==> config.mk <==
export PLATFORM = asap7
export DESIGN_NAME = pixel_quantizer_loader
export DESIGN_NICKNAME = d
export VERILOG_FILES = /design/src/rtl/pixel_quantizer_loader.sv
export SDC_FILE = /design/constraint.sdc
export NUM_CORES = 1
export LEC_CHECK = 0
export ABC_AREA = 1
export BUFFER_PORTS_ARGS = -buffer_cell BUFx2_ASAP7_75t_R
export CAP_MARGIN = 0
export CORE_MARGIN = 1.5
export CORE_UTILIZATION = 35
export CORNER = BC
export DETAILED_ROUTE_END_ITERATION = 8
export GPL_ROUTABILITY_DRIVEN = 0
export GPL_TIMING_DRIVEN = 0
export HOLD_SLACK_MARGIN = 6.0
export SLEW_MARGIN = 10
export SYNTH_ARGS = -nofsm -noshare
export SYNTH_HDL_FRONTEND = slang
export SYNTH_SLANG_ARGS = --single-unit
==> constraint.sdc <==
# times in ps, capacitances in fF
create_clock -name clk -period 150 [get_ports clk]
set_input_delay 30 -clock clk [delete_from_list [all_inputs] [get_ports clk]]
set_output_delay 30 -clock clk [all_outputs]
set_load 2 [all_outputs]
==> src/rtl/pixel_quantizer_loader.sv <==
// rtl/pixel_quantizer_loader.sv - streams one 64x64 frame into the 6-bit feature memory.
// Define PIX_QUANT_ROUND_EN for round-to-nearest quantization (default: truncate).
module pixel_quantizer_loader #(
    parameter int PIX_W  = 8,
    parameter int Q_W    = 6,
    parameter int ADDR_W = 12,
    parameter int DEPTH  = 4096
) (
    input  logic              clk,
    input  logic              rst_n,
    input  logic              start,
    input  logic              pix_valid,
    input  logic [PIX_W-1:0]  pix_data,
    output logic              pix_ready,
    output logic              mem_we,
    output logic [ADDR_W-1:0] mem_addr,
    output logic [Q_W-1:0]    mem_wdata,
    output logic              busy,
    output logic              done
);

    typedef enum logic [1:0] {S_IDLE, S_LOAD, S_FLUSH, S_DONE} state_t;

    localparam int SH = PIX_W - Q_W;
    localparam logic [ADDR_W:0] LAST  = (ADDR_W+1)'(DEPTH - 1);
    localparam logic [PIX_W:0]  Q_MAX = (PIX_W+1)'((1 << Q_W) - 1);
`ifdef PIX_QUANT_ROUND_EN
    localparam logic [PIX_W:0]  RND   = (PIX_W+1)'(1 << (SH - 1));
`else
    localparam logic [PIX_W:0]  RND   = '0;
`endif

    state_t            state_q, state_d;
    logic [ADDR_W:0]   cnt_q, cnt_d;
    logic              mem_we_q, mem_we_d;
    logic [ADDR_W-1:0] mem_addr_q, mem_addr_d;
    logic [Q_W-1:0]    mem_wdata_q, mem_wdata_d;
    logic              busy_q, busy_d;
    logic              done_q, done_d;

    // One extra sum bit so the rounding offset can carry past the top; saturate back to Q_W.
    logic [PIX_W:0]    q_sum;
    logic [PIX_W:0]    q_shr;
    logic [Q_W-1:0]    q_val;

    assign q_sum = {1'b0, pix_data} + RND;
    assign q_shr = q_sum >> SH;
    assign q_val = (q_shr > Q_MAX) ? Q_MAX[Q_W-1:0] : q_shr[Q_W-1:0];

    assign pix_ready = (state_q == S_LOAD);
    assign mem_we    = mem_we_q;
    assign mem_addr  = mem_addr_q;
    assign mem_wdata = mem_wdata_q;
    assign busy      = busy_q;
    assign done      = done_q;

    always_comb begin
        state_d     = state_q;
        cnt_d       = cnt_q;
        mem_we_d    = 1'b0;
        mem_addr_d  = mem_addr_q;
        mem_wdata_d = mem_wdata_q;
        busy_d      = busy_q;
        done_d      = 1'b0;
        case (state_q)
            S_IDLE: begin
                cnt_d = '0;
                if (start) begin
                    state_d = S_LOAD;
                    busy_d  = 1'b1;
                end
            end
            S_LOAD: begin
                if (pix_valid) begin
                    mem_we_d    = 1'b1;
                    mem_addr_d  = cnt_q[ADDR_W-1:0];
                    mem_wdata_d = q_val;
                    cnt_d       = cnt_q + 1'b1;
                    if (cnt_q == LAST) state_d = S_FLUSH;
                end
            end
            S_FLUSH: begin
                state_d = S_DONE;
                done_d  = 1'b1;
            end
            S_DONE: begin
                state_d = S_IDLE;
                busy_d  = 1'b0;
            end
            default: state_d = S_IDLE;
        endcase
    end

    always_ff @(posedge clk or negedge rst_n) begin
        if (!rst_n) begin
            state_q     <= S_IDLE;
            cnt_q       <= '0;
            mem_we_q    <= 1'b0;
            mem_addr_q  <= '0;
            mem_wdata_q <= '0;
            busy_q      <= 1'b0;
            done_q      <= 1'b0;
        end else begin
            state_q     <= state_d;
            cnt_q       <= cnt_d;
            mem_we_q    <= mem_we_d;
            mem_addr_q  <= mem_addr_d;
            mem_wdata_q <= mem_wdata_d;
            busy_q      <= busy_d;
            done_q      <= done_d;
        end
    end

endmodule

Word level (Yosys, flattened, before mapping)
Index checks and enable logic that the tools add are counted.

word-level totals
  logic and storage cells = 35
  flip-flop bits (word level) = 36
  bits of input ports = 12
  output and inout bits = 22

operators by class
  order comparisons = 1
  equality and inequality tests = 7
  add/subtract/negate cells = 1
  multiplexer cells = 12
  reductions and logical operators = 7

operators by type and width
  kind                                                                     number
  13-bit one-hot mux with 2 select lines                                   1
  13-bit by 1-bit adder with 13-bit output, second input constant          1
  13-bit by 12-bit equality test with 1-bit output, second input constant  1
  13-bit two-way mux                                                       1
  2-bit one-hot mux with 4 select lines                                    1
  6-bit > comparator, second input constant                                1
  2-bit two-way mux                                                        3
  6-bit two-way mux                                                        1
  2-bit AND reduction                                                      3
  2-bit equality test, second input constant                               2
  1-bit two-way mux                                                        4
  2-bit inequality test, second input constant                             2
  2-bit nonzero test                                                       2
  3-bit AND reduction                                                      1
  2-bit by 1-bit equality test with 1-bit output, second input constant    1
  2-bit logical NOT                                                        1
  2-bit by 1-bit inequality test with 1-bit output, second input constant  1
  1-bit one-hot mux with 2 select lines                                    1

Logic depth before layout (Yosys ltp)
Gate-level depths: netlist (run 1).

  word-level depth = 4
  gate-level depth with buffers = 7
  depth with buffers taken out = 6

Least setup slack after synthesis (run 1)
No wires, ideal clock.

  path type = register to register
  start point = register state_q[0]
  end point = register cnt_q[3]
  path buffers = 1
  required time = 135.4 ps
  arrival time = 146.1 ps
  stages on the path, launching flop included = 7
  setup time = 14.6 ps
  path slack = -10.8 ps
  period minus slack after synthesis = 160.8 ps
  path through = DFFASRHQNx1 > INVx4 > AO21x1 > BUFx6f > INVx8 > AND3x2 > OA21x2

on the way
  longest elaborated chain between the ends = 3
  elaborated cells on any way between the ends = 6
  classes of those cells = eq/ne: 2; mux: 1; reduce/logical: 3

ends and longest elaborated chain
  element                                                                              RTL line  source
  start: declaration                                                                   33        state_t state_q, state_d;
  start signal: assignment                                                             104       state_q <= state_d;
  2-bit by 1-bit equality test with 1-bit output or 2-bit logical NOT (tied branches)  65        case (state_q)
  2-bit inequality test (no line) or 2-bit nonzero test (tied branches)                --
  2-bit AND reduction (no line)                                                        --
  end signal: assignment                                                               105       cnt_q <= cnt_d;
  end: declaration                                                                     34        logic [ADDR_W:0] cnt_q, cnt_d;

Parallel ways exist; a longest one is shown, timed or not.
A chain may end at the register's enable or synchronous reset.

Worst setup path after layout (run 1)
Ends and elaborated chain as after synthesis.

==> results of run 1 <==
## state kept, by name, summed over array words and instances, names as in the netlist
| signal | cells |
|---|---|
| cnt_q | 13 |
| mem_addr | 12 |
| mem_wdata | 6 |
| state_q | 2 |
| busy | 1 |
| done | 1 |
| mem_we | 1 |
## stage by stage
stage               cells  setup WS (ps)  power, mW  hold slack (ps)  util, %
finish                364          -24.5      0.913             8.34     49.9
global route          364          -27.4      0.946             10.5     49.9
floorplan             230          -7.63      0.617             13.1        -
global placement      325          -15.5      0.678             37.8     43.7
CTS                   358          -19.3      0.912             11.0     48.7
detailed placement    325          -17.2      0.681             38.2     43.7
## per-layer routing
metal	part of all wire [%]	GRT usage [%]
M2	39	10.7
M3	50	10.5
M4	8.6	2.37
M5	2.2	1.25
M6	0	0
M7	0	0
## critical path: stages (launching register included)
cell	delay, ps
DFFASRHQNx1_ASAP7_75t_R	53
BUFx3_ASAP7_75t_R	21
INVx4_ASAP7_75t_R	7
AO21x1_ASAP7_75t_R	18
BUFx6f_ASAP7_75t_R	16
INVx8_ASAP7_75t_R	7
AND3x4_ASAP7_75t_R	20
OA21x2_ASAP7_75t_R	16
## kinds of logic after synthesis
logic type,after synthesis
AOI/OAI and AO/OA,44
other,1
xor gates and xnor gates,1
and+or+nand+nor,62
DFF,36
buffers and inverters,51
## power by group
group          total (mW)  internal, mW  switching (mW)  leakage (nW)
sequential          0.383         0.343          0.0393          3.95
clock               0.216        0.0983           0.118         0.489
combinational       0.314         0.154           0.161          16.0
total               0.913         0.595           0.318          20.4
## placed cells by master (no fill, tap or decap), drive strengths merged, types with 5 or more instances in the layout
cell type,n
AND2,5
AND3,12
AO21,22
AOI21,5
BUF,78
DFFASRHQN,36
INV,43
NAND2,13
NOR2,25
OAI21,9
TIEHI,36
## worst max path at each step
stage                                         to                    from  slack (ps)
after detailed placement  state_q[0]$_DFFE_PN0P_    cnt_q[0]$_DFFE_PN0P_         -17
after global placement    state_q[0]$_DFFE_PN0P_    cnt_q[0]$_DFFE_PN0P_         -16
after CTS                   cnt_q[3]$_DFFE_PN0P_  state_q[0]$_DFFE_PN0P_         -19
after floorplan             cnt_q[3]$_DFFE_PN0P_  state_q[0]$_DFFE_PN0P_          -8
after global routing        cnt_q[3]$_DFFE_PN0P_  state_q[0]$_DFFE_PN0P_         -27
final                       cnt_q[3]$_DFFE_PN0P_  state_q[0]$_DFFE_PN0P_         -25
## layout make-up
class / instances / area (um^2)
sequential: 36 / 13.6
tie: 36 / 1.57
tap: 64 / 1.87
multi-input combinational: 107 / 11.5
fill: 424 / 38.1
buffer: 8 / 1.17
inverter: 43 / 2.10
timing repair buffer: 63 / 5.45
clock buffer: 7 / 0.671
## repair_timing
item	CTS	global route
setup buffers	17	7
endpoints found under the setup margin	32	35
pin swaps	23	8
gates cloned	3	0
gates resized for setup	27	12
hold buffers	7	0
endpoints found under the hold margin	7	0
==> insert_results.sql, run 1 <==
INSERT INTO impl_metrics (metric_group, metric, value, unit) VALUES
('detailed_routing', 'drt_pre_antenna_iters', '2', ''),
('cts', 'insertion_delay', '39', 'ps'),
('detailed_routing', 'drtIter0Drc', '33', ''),
('job', 'max_cap_violations', '0', ''),
('detailed_routing', 'num_vias', '1910', ''),
('setup_path', 'r2r-end', 'cnt_q[3]$_DFFE_PN0P_', ''),
('logic_synthesis', 'yosysTopAreaCellShare', '49.7', '%'),
('detailed_routing', 'drt.antenna.violating_nets', '0', ''),
('detailed_routing', 'm3_length', '275', 'um'),
('sta', 'clock.fmax', '5730', 'MHz'),
('cts', 'cts_max_level', '2', ''),
('logic_synthesis', 'post_synth_xor_area_fraction', '0.584', '%'),
('sta', 'timing_max_transition_violations_final', '0', ''),
('sta', 'finalCriticalPeriod', '175', 'ps'),
('cts', 'cts_root_buf', 'BUFx2_ASAP7_75t_R', ''),
('power', 'cellPowerDensity', '24000', 'nW/um^2'),
('die', 'area_of_the_core_region', '76.0', 'um^2'),
('hold_path', 'hold_class', 'in -> async', ''),
('sta', 'fin_setup_tns', '-450', 'ps'),
('logic_synthesis', 'synthDominantAreaCellType', 'DFFASRHQNx1_ASAP7_75t_R', ''),
('logic_synthesis', 'yosys_most_used_dff', 'DFFASRHQNx1_ASAP7_75t_R', ''),
('setup_path', 'worst-endpoint-arrival', '201', 'ps'),
('die', 'fp.dieH', '11.9', 'um'),
('cts', 'cts.path.max_buffers', '2', ''),
('cts', 'cts.sinks', '36', ''),
('setup_path', 'timing.critical_path.from_type', 'flip-flop', ''),
('logic_synthesis', 'yosysMostFrequentCell', 'INVx1_ASAP7_75t_R', ''),
('die', 'rows', '32', ''),
('sta', 'fin_skew', '3.64', 'ps'),
('logic_synthesis', 'synth.avg_cell_area', '0.141', 'um^2'),
('detailed_routing', 'routedWlPerCell', '1.50', 'um'),
('logic_synthesis', 'combinational_family_with_the_most_area_after_synthesis', 'simple AND/OR/NAND/NOR gates', ''),
('cells_and_area', 'post_route_cells_drive_above_1_share', '36.7', '%'),
('outcome', 'run_status', 'complete, but fails checks', ''),
('power', 'vdd_drop_max', '0.00613', 'V'),
('detailed_routing', 'drt-m2-wl', '212', 'um'),
('setup_path', 'worst-setup-path-type', 'reg -> reg', ''),
('cts', 'tritoncts', 'built', ''),
('setup_path', 'worst_ep_required_time', '176', 'ps'),
('setup_path', 'reg2reg_setup_slack', '-25', 'ps'),
('sta', 'finalSetupViolations', '34', ''),
('grt', 'global_route_total_overflow', '0', ''),
('detailed_routing', 'viasPerCell', '5.25', ''),
('cells_and_area', 'finalInstanceArea', '38.0', 'um^2'),
('place', 'dpl_cell_area', '33.2', 'um^2'),
('outcome', 'failed_checks', 'setup timing', ''),
('detailed_routing', 'routed_wirelength', '547', 'um'),
('cells_and_area', 'finalNetCount', '312', ''),
('setup_path', 'crit-reg2reg-launch', 'state_q[0]$_DFFE_PN0P_', ''),
('die', 'die_span_in_x', '11.9', 'um'),
('place', 'port_buffers', '31', ''),
('grt', 'grt_pass1_wl', '894', 'um'),
('logic_synthesis', 'yosysSeqAreaShare', '49.7', '%'),
('sta', 'unrepaired_setup_endpoints_after_global_routing', 'yes', ''),
('grt', 'global_route.usage.total', '5.09', '%'),
('logic_synthesis', 'syn-instance-count', '195', ''),
('grt', 'grt_pass1_vias', '1885', ''),
('place', 'post-dp-hpwl', '361', 'um'),
('power', 'cellLeakagePower', '20.4', 'nW'),
('die', 'io-pin-count', '34', ''),
('setup_path', 'crit_path_max_fanout', '6', ''),
('logic_synthesis', 'post_synthesis_share_of_cell_area_spent_on_and_or_nand_and_nor_gates', '22.7', '%'),
('logic_synthesis', 'synth_top_cells_by_area', 'DFFASRHQNx1_ASAP7_75t_R (50%), AO21x1_ASAP7_75t_R (7.0%), NOR2x1_ASAP7_75t_R (7.0%)', ''),
('grt', 'grt_max_degree', '37', ''),
('die', 'initial_util', '36.1', '%'),
('sta', 'setup_slack', '-24.5', 'ps'),
('detailed_routing', 'routed-wl-m4', '47', 'um'),
('cells_and_area', 'flow.area_growth_from_synthesis', '38.3', '%'),
('logic_synthesis', 'synth_cell_type_count', '31', ''),
('logic_synthesis', 'ys_warn_count', '1', ''),
('cells_and_area', 'antenna_cells', '0', '');
Power figures use the tool's default switching activity.
==> run 2: changes to the inputs <==
- BUFFER_PORTS_ARGS: -buffer_cell BUFx2_ASAP7_75t_R -> -buffer_cell BUFx4_ASAP7_75t_R
==> run 2 against run 1 <==
The flow still finishes with violations (setup timing). Wire length fell by 3.3%. Die area unchanged. Cell count up 0.55%. Flip-flop and latch count stayed put.
==> insert_results.sql, run 2 (synthesis gave the netlist of run 1 again) <==
INSERT INTO impl_metrics (metric_group, metric, value, unit) VALUES
('outcome', 'run_status', 'complete, but fails checks', ''),
('outcome', 'failed_checks', 'setup timing', ''),
('cts', 'tritoncts', 'built', ''),
('cells_and_area', 'flow.area_growth_from_synthesis', '43.5', '%'),
('grt', 'grt_max_degree', '37', ''),
('setup_path', 'crit_path_max_fanout', '2', ''),
('sta', 'finalSetupViolations', '33', ''),
('sta', 'timing_max_transition_violations_final', '0', ''),
('power', 'netSwitchingFraction', '34.0', '%'),
('power', 'sequentialPowerShare', '40.3', '%'),
('grt', 'grt_pass1_wl', '833', 'um'),
('sta', 'tightest_hold_margin', '7.83', 'ps'),
('cells_and_area', 'finalInstanceArea', '39.4', 'um^2'),
('sta', 'clock.fmax', '5950', 'MHz'),
('setup_path', 'timing.critical_path.from_type', 'flip-flop', ''),
('grt', 'grt_pass1_vias', '1742', ''),
('detailed_routing', 'route.top_layer_used', 'M5', ''),
('setup_path', 'path_common_cell', 'BUFx6f_ASAP7_75t_R', ''),
('detailed_routing', 'routed-wl-m4', '36', 'um'),
('setup_path', 'worst-setup-path-type', 'reg -> out', ''),
('die', 'initial_util', '36.1', '%'),
('place', 'dpl.cell_count', '325', ''),
('setup_path', 'worst-path-buf-inv', '3', ''),
('setup_path', 'worst-endpoint-arrival', '138', 'ps'),
('detailed_routing', 'm3_length', '254', 'um'),
('sta', 'setup_slack', '-18.1', 'ps'),
('power', 'cellInternalPower', '0.627', 'mW'),
('die', 'fp.dieH', '11.9', 'um'),
('grt', 'global_route_total_overflow', '0', ''),
('setup_path', 'worst_path_largest_cell_delay', '50', 'ps'),
('sta', 'fin_skew', '3.92', 'ps'),
('detailed_routing', 'num_vias', '1901', ''),
('place', 'worst_slack_after_detailed_placement', '-16.4', 'ps'),
('cells_and_area', 'post_layout_nonfiller_instances', '366', ''),
('cells_and_area', 'finalNetCount', '314', ''),
('power', 'cellPowerDensity', '24100', 'nW/um^2'),
('setup_path', 'worst_ep_required_time', '120', 'ps'),
('detailed_routing', 'drt-m2-wl', '225', 'um'),
('cts', 'cts_root_buf', 'BUFx2_ASAP7_75t_R', ''),
('detailed_routing', 'drt.antenna.violating_nets', '0', ''),
('detailed_routing', 'drt_pre_antenna_iters', '2', ''),
('hold_path', 'hold_class', 'in -> reg', ''),
('cts', 'cts_buffers', '5', ''),
('die', 'rows', '32', ''),
('place', 'port_buffers', '31', ''),
('detailed_routing', 'routed_wirelength', '529', 'um'),
('cells_and_area', 'post_route_cells_drive_above_1_share', '38.1', '%'),
('sta', 'share_of_the_clock_period_used_by_the_worst_path_after_layout', '112', '%'),
('cts', 'clkTransAtPathRegs', '24', 'ps'),
('power', 'report.power.total', '0.950', 'mW'),
('detailed_routing', 'drtIter0Drc', '30', ''),
('detailed_routing', 'drcViolationCount', '0', ''),
('cts', 'insertion_delay', '39', 'ps'),
('cts', 'cts_max_level', '2', ''),
('power', 'vdd_drop_max', '0.00665', 'V'),
('sta', 'timing.slew.headroom', '79.8', '%'),
('cells_and_area', 'largest_reg_flops', '13', ''),
('sta', 'worst_slew_pin_slew', '64.7', 'ps'),
('setup_path', 'crit_path_end_kind', 'output pin', ''),
('setup_path', 'cpLargestDelayFamily', 'flip-flops', ''),
('die', 'die_span_in_x', '11.9', 'um'),
('place', 'dpl_cell_area', '34.1', 'um^2'),
('detailed_routing', 'viasPerCell', '5.19', ''),
('cts', 'cts.sinks', '36', ''),
('die', 'fp.dieArea', '141', 'um^2'),
('sta', 'unrepaired_setup_endpoints_after_global_routing', 'yes', ''),
('cells_and_area', 'final_cell_mix', 'INVx1_ASAP7_75t_R (38), DFFASRHQNx1_ASAP7_75t_R (36), TIEHIx1_ASAP7_75t_R (36), BUFx4_ASAP7_75t_R (28), AO21x1_ASAP7_75t_R (22)', ''),
('detailed_routing', 'routedWlPerCell', '1.45', 'um'),
('sta', 'finalCriticalPeriod', '168', 'ps'),
('power', 'cellLeakagePower', '22.0', 'nW'),
('die', 'io-pin-count', '34', ''),
('setup_path', 'crit_path_top_delay_cell', 'DFFASRHQNx1_ASAP7_75t_R', ''),
('job', 'max_cap_violations', '0', ''),
('setup_path', 'worstPathCellList', 'INVx2 -> NOR2x2 -> BUFx6f -> BUFx6f', ''),
('place', 'post-dp-hpwl', '364', 'um'),
('power', 'power_switching', '0.323', 'mW'),
('die', 'area_of_the_core_region', '76.0', 'um^2'),
('grt', 'global_route.usage.total', '4.73', '%'),
('power', 'pwr-share-comb', '37.2', '%'),
('sta', 'report.final.hold_viol_count', '0', ''),
('cells_and_area', 'mostFrequentLayoutCell', 'INVx1_ASAP7_75t_R', ''),
('cells_and_area', 'antenna_cells', '0', ''),
('power', 'power.clock.fraction', '22.5', '%'),
('cts', 'cts.path.max_buffers', '2', ''),
('cells_and_area', 'largest-register', 'cnt_q', '');
-- run 2: final timing paths --
check / start / to / slack (ps) / cells past startpoint
setup / recovery: state_q[1]$_DFFE_PN0P_ / pix_ready / -18 / 4
min in group asynchronous: rst_n / mem_addr[9]$_DFFE_PN0P_ / 10 / 2
hold / removal: pix_data[3] / mem_wdata[1]$_DFFE_PN0P_ / 8 / 2
hold reg to reg: cnt_q[12]$_DFFE_PN0P_ / cnt_q[12]$_DFFE_PN0P_ / 38 / 1
max in group asynchronous: rst_n / mem_addr[7]$_DFFE_PN0P_ / 120 / 2
setup reg to reg: state_q[0]$_DFFE_PN0P_ / cnt_q[3]$_DFFE_PN0P_ / -17 / 7
-- run 2: area by class of cell --
class	instances	area, um^2
fillers	412	36.6
flip-flops and latches	36	13.6
multi-input cells	107	11.7
repair buffers	65	6.71
inverters	43	2.11
well taps	64	1.87
tie cells	36	1.57
plain buffers	8	1.17
clock buffers	7	0.671
-- run 2: routing by layer --
| metal | global-route usage (%) | up-vias |
|---|---|---|
| M7 | 0 | - |
| M3 | 8.85 | 61 |
| M2 | 10.9 | 1050 |
| M1 | - | 776 |
| M5 | 1.25 | 0 |
| M4 | 2.23 | 14 |
| M6 | 0 | 0 |
-- run 2: power by group through the flow --
stage          logic, mW  registers [mW]  clock network (mW)
2_1_floorplan      0.230           0.388                   0
3_3_place_gp       0.310           0.391                   0
3_5_place_dp       0.312           0.391                   0
4_1_cts            0.338           0.383               0.218
5_1_grt            0.370           0.385               0.228
6_report           0.353           0.382               0.214
-- run 2: what timing repair did --
item / 4_1_cts / 5_1_grt
setup endpoints to repair: 32 / 38
setup buffers: 15 / 10
hold buffers: 3 / 3
pin swaps: 25 / 9
gates cloned: 3 / 0
resized for setup: 34 / 12
endpoints found under the hold margin: 38 / 3
-- run 2: metrics by stage --
| stage | setup TNS, ps | util [%] |
|---|---|---|
| 6_report | -228 | 51.8 |
| 5_1_grt | -387 | 51.8 |
| 4_1_cts | -226 | 49.7 |
| 3_5_place_dp | -290 | 44.9 |
| 3_3_place_gp | -271 | 44.9 |
| 2_1_floorplan | -36.5 | - |
==> run 3: changes to the inputs <==
- clock period: 150 -> 170 ps (I/O delays scaled with it)
==> run 3 against run 2 <==
The flow now finishes without violations. Global-route usage shrank 0.16 points. Sequential share of layout area up 3.1 points. Flip-flop and latch count unchanged. Wire length shrank 6.8%. Sequential power fell by 12%. Non-clock buffer count decreased by 24. Final area fell by 8.2%. Clock skew is 0.80 ps lower. Critical path depth rose by 2. First-iteration DRC count grew 33%. Critical path type is now reg -> reg. Largest power group unchanged.
==> insert_results.sql, run 3 (synthesis gave the netlist of run 1 again) <==
INSERT INTO impl_metrics (metric_group, metric, value, unit) VALUES
('power', 'power.clock.fraction', '29.1', '%'),
('power', 'report.power.total', '0.869', 'mW'),
('sta', 'unrepaired_setup_endpoints_after_global_routing', 'no', ''),
('cells_and_area', 'largest_reg_flops', '13', ''),
('grt', 'grt_pass1_vias', '1713', ''),
('grt', 'grt_pass1_wl', '814', 'um'),
('detailed_routing', 'routedWlPerCell', '1.44', 'um'),
('sta', 'share_of_the_clock_period_used_by_the_worst_path_after_layout', '96.6', '%'),
('setup_path', 'startpoint', 'cnt_q[0]$_DFFE_PN0P_', ''),
('cts', 'insertion_delay', '38', 'ps'),
('die', 'fp.dieH', '11.9', 'um'),
('die', 'io-pin-count', '34', ''),
('setup_path', 'crit_path_end_kind', 'flip-flop', ''),
('detailed_routing', 'viasPerCell', '5.14', ''),
('power', 'sequentialPowerShare', '38.7', '%'),
('detailed_routing', 'routed_wirelength', '493', 'um'),
('die', 'initial_util', '36.1', '%'),
('detailed_routing', 'routed-wl-m4', '40', 'um'),
('place', 'dpl_cell_area', '34.0', 'um^2'),
('cells_and_area', 'fillerInstances', '417', ''),
('setup_path', 'worst-setup-path-type', 'reg -> reg', ''),
('setup_path', 'setup.worst_path.end', 'state_q[0]$_DFFE_PN0P_', ''),
('cells_and_area', 'flow.area_growth_from_synthesis', '31.7', '%'),
('sta', 'finalCriticalPeriod', '164', 'ps'),
('cells_and_area', 'mostFrequentLayoutCell', 'INVx1_ASAP7_75t_R', ''),
('setup_path', 'reg2reg_setup_slack', '6', 'ps'),
('power', 'power_switching', '0.277', 'mW'),
('detailed_routing', 'drtIter0Drc', '40', ''),
('setup_path', 'worst-endpoint-arrival', '190', 'ps'),
('power', 'cellPowerDensity', '24000', 'nW/um^2'),
('die', 'fp.dieArea', '141', 'um^2'),
('power', 'cellInternalPower', '0.592', 'mW'),
('grt', 'global_route.usage.total', '4.57', '%'),
('setup_path', 'rr_worst_depth', '6', ''),
('hold_path', 'hold_class', 'in -> reg', ''),
('detailed_routing', 'drt-m2-wl', '209', 'um'),
('detailed_routing', 'm3_length', '232', 'um'),
('grt', 'global_route_total_overflow', '0', ''),
('cts', 'tritoncts', 'built', ''),
('sta', 'tightest_hold_margin', '10.7', 'ps'),
('sta', 'worst_slew_pin_slew', '63.0', 'ps'),
('detailed_routing', 'route.top_layer_used', 'M5', ''),
('cells_and_area', 'final_cell_mix', 'INVx1_ASAP7_75t_R (39), DFFASRHQNx1_ASAP7_75t_R (36), TIEHIx1_ASAP7_75t_R (36), BUFx4_ASAP7_75t_R (30), AO21x1_ASAP7_75t_R (22)', ''),
('detailed_routing', 'num_vias', '1764', ''),
('setup_path', 'crit-reg2reg-launch', 'cnt_q[0]$_DFFE_PN0P_', ''),
('setup_path', 'r2r-end', 'state_q[0]$_DFFE_PN0P_', ''),
('cts', 'cts.sinks', '36', ''),
('sta', 'finalSetupViolations', '0', ''),
('cells_and_area', 'antenna_cells', '0', ''),
('power', 'cellLeakagePower', '18.4', 'nW'),
('power', 'vdd_drop_max', '0.00578', 'V'),
('cells_and_area', 'largest-register', 'cnt_q', ''),
('die', 'rows', '32', ''),
('setup_path', 'timing.critical_path.from_type', 'flip-flop', ''),
('detailed_routing', 'drcViolationCount', '0', ''),
('die', 'die_span_in_x', '11.9', 'um'),
('cts', 'cts_max_level', '2', ''),
('sta', 'report.final.hold_viol_count', '0', ''),
('place', 'post-dp-hpwl', '355', 'um'),
('setup_path', 'path_common_cell', 'NOR2x2_ASAP7_75t_R', ''),
('grt', 'grt_max_degree', '37', ''),
('power', 'pwr-share-comb', '32.2', '%'),
('detailed_routing', 'drt.antenna.violating_nets', '0', ''),
('detailed_routing', 'drt_pre_antenna_iters', '2', ''),
('setup_path', 'crit_path_top_delay_cell', 'DFFASRHQNx1_ASAP7_75t_R', ''),
('cts', 'cts_root_buf', 'BUFx2_ASAP7_75t_R', ''),
('cts', 'clkTransAtPathRegs', '25', 'ps'),
('sta', 'clock.fmax', '6090', 'MHz'),
('sta', 'timing.slew.headroom', '80.3', '%'),
('cts', 'cts.path.max_buffers', '2', ''),
('cells_and_area', 'finalNetCount', '290', ''),
('place', 'port_buffers', '31', ''),
('outcome', 'run_status', 'finished, final reports clean', ''),
('power', 'netSwitchingFraction', '31.9', '%'),
('cts', 'cts_buffers', '5', ''),
('setup_path', 'worst_path_largest_cell_delay', '56', 'ps'),
('setup_path', 'worstPathCellList', 'NOR2x2 -> NAND2x2 -> NOR2x2 -> AOI21x1 -> OAI21x1 -> NAND2x1', ''),
('setup_path', 'worst_ep_required_time', '196', 'ps'),
('die', 'area_of_the_core_region', '76.0', 'um^2'),
('cells_and_area', 'post_route_cells_drive_above_1_share', '29.7', '%'),
('setup_path', 'crit_path_max_fanout', '6', ''),
('sta', 'timing_max_transition_violations_final', '0', ''),
('job', 'max_cap_violations', '0', ''),
('sta', 'fin_skew', '3.12', 'ps'),
('cells_and_area', 'finalInstanceArea', '36.2', 'um^2');
[run 3: cell count changes in the layout (fill, tap and decap cells not counted), sizes merged]
cell,delta
BUF,-23
[run 3: cell type report]
cell class / instances / area, um^2 / share of cell area (%)
tie cells: 36 / 1.57 / 4.35
well taps: 64 / 1.87 / 5.16
clock buffers: 8 / 1.01 / 2.78
flip-flops and latches: 36 / 13.6 / 37.7
inverters: 43 / 2.06 / 5.68
repair buffers: 42 / 4.21 / 11.6
multi-input cells: 107 / 11.1 / 30.7
plain buffers: 7 / 0.729 / 2.01
[run 3: critical path: cells and delay by family, from the launching register on]
| kind | cells | cell delay, ps |
|---|---|---|
| AOI/OAI and AO/OA | 2 | 27 |
| and+or+nand+nor | 4 | 66 |
| DFF | 1 | 56 |
[run 3: power groups by stage]
stage,logic [mW],clock network (mW),registers (mW)
after floorplan,0.201,0,0.342
after global placement,0.272,0,0.344
after detailed placement,0.273,0,0.345
after CTS,0.276,0.258,0.337
after global routing,0.295,0.267,0.339
final,0.280,0.253,0.337
[run 3: how the worst min path moves through the flow]
stage	start	to	cells after the start	slack [ps]
global route	pix_data[7]	mem_wdata[5]$_DFFE_PN0P_	2	8
floorplan	rst_n	busy$_DFFE_PN0P_	0	17
global placement	cnt_q[12]$_DFFE_PN0P_	cnt_q[12]$_DFFE_PN0P_	1	38
finish	pix_data[2]	mem_wdata[0]$_DFFE_PN0P_	2	11
CTS	pix_data[2]	mem_wdata[0]$_DFFE_PN0P_	2	9
detailed placement	cnt_q[12]$_DFFE_PN0P_	cnt_q[12]$_DFFE_PN0P_	1	38
[run 3: routing by layer]
layer | vias to the layer above | global-route usage, %
M6 | 0 | 0
M3 | 66 | 8.27
M1 | 729 | -
M7 | - | 0
M2 | 956 | 10.8
M5 | 0 | 1.16
M4 | 13 | 2.31
[run 3: what timing repair did]
action | in CTS | in global routing
gates resized for setup | 5 | 2
setup buffers | 8 | 2
gates cloned | 0 | 0
pin swaps | 0 | 2
hold buffers | 1 | 0
endpoints found under the hold margin | 10 | 0
setup endpoints to repair | 2 | 8
[run 3: metrics by stage]
step,setup TNS (ps),setup WS (ps),instances,utilization [%]
after global placement,0,1.89,325,44.7
after global routing,0,0.239,343,47.6
final,0,5.76,343,47.6
after CTS,-2.04,-2.04,342,47.4
after detailed placement,-0.308,-0.308,325,44.7
after floorplan,0,9.24,230,-
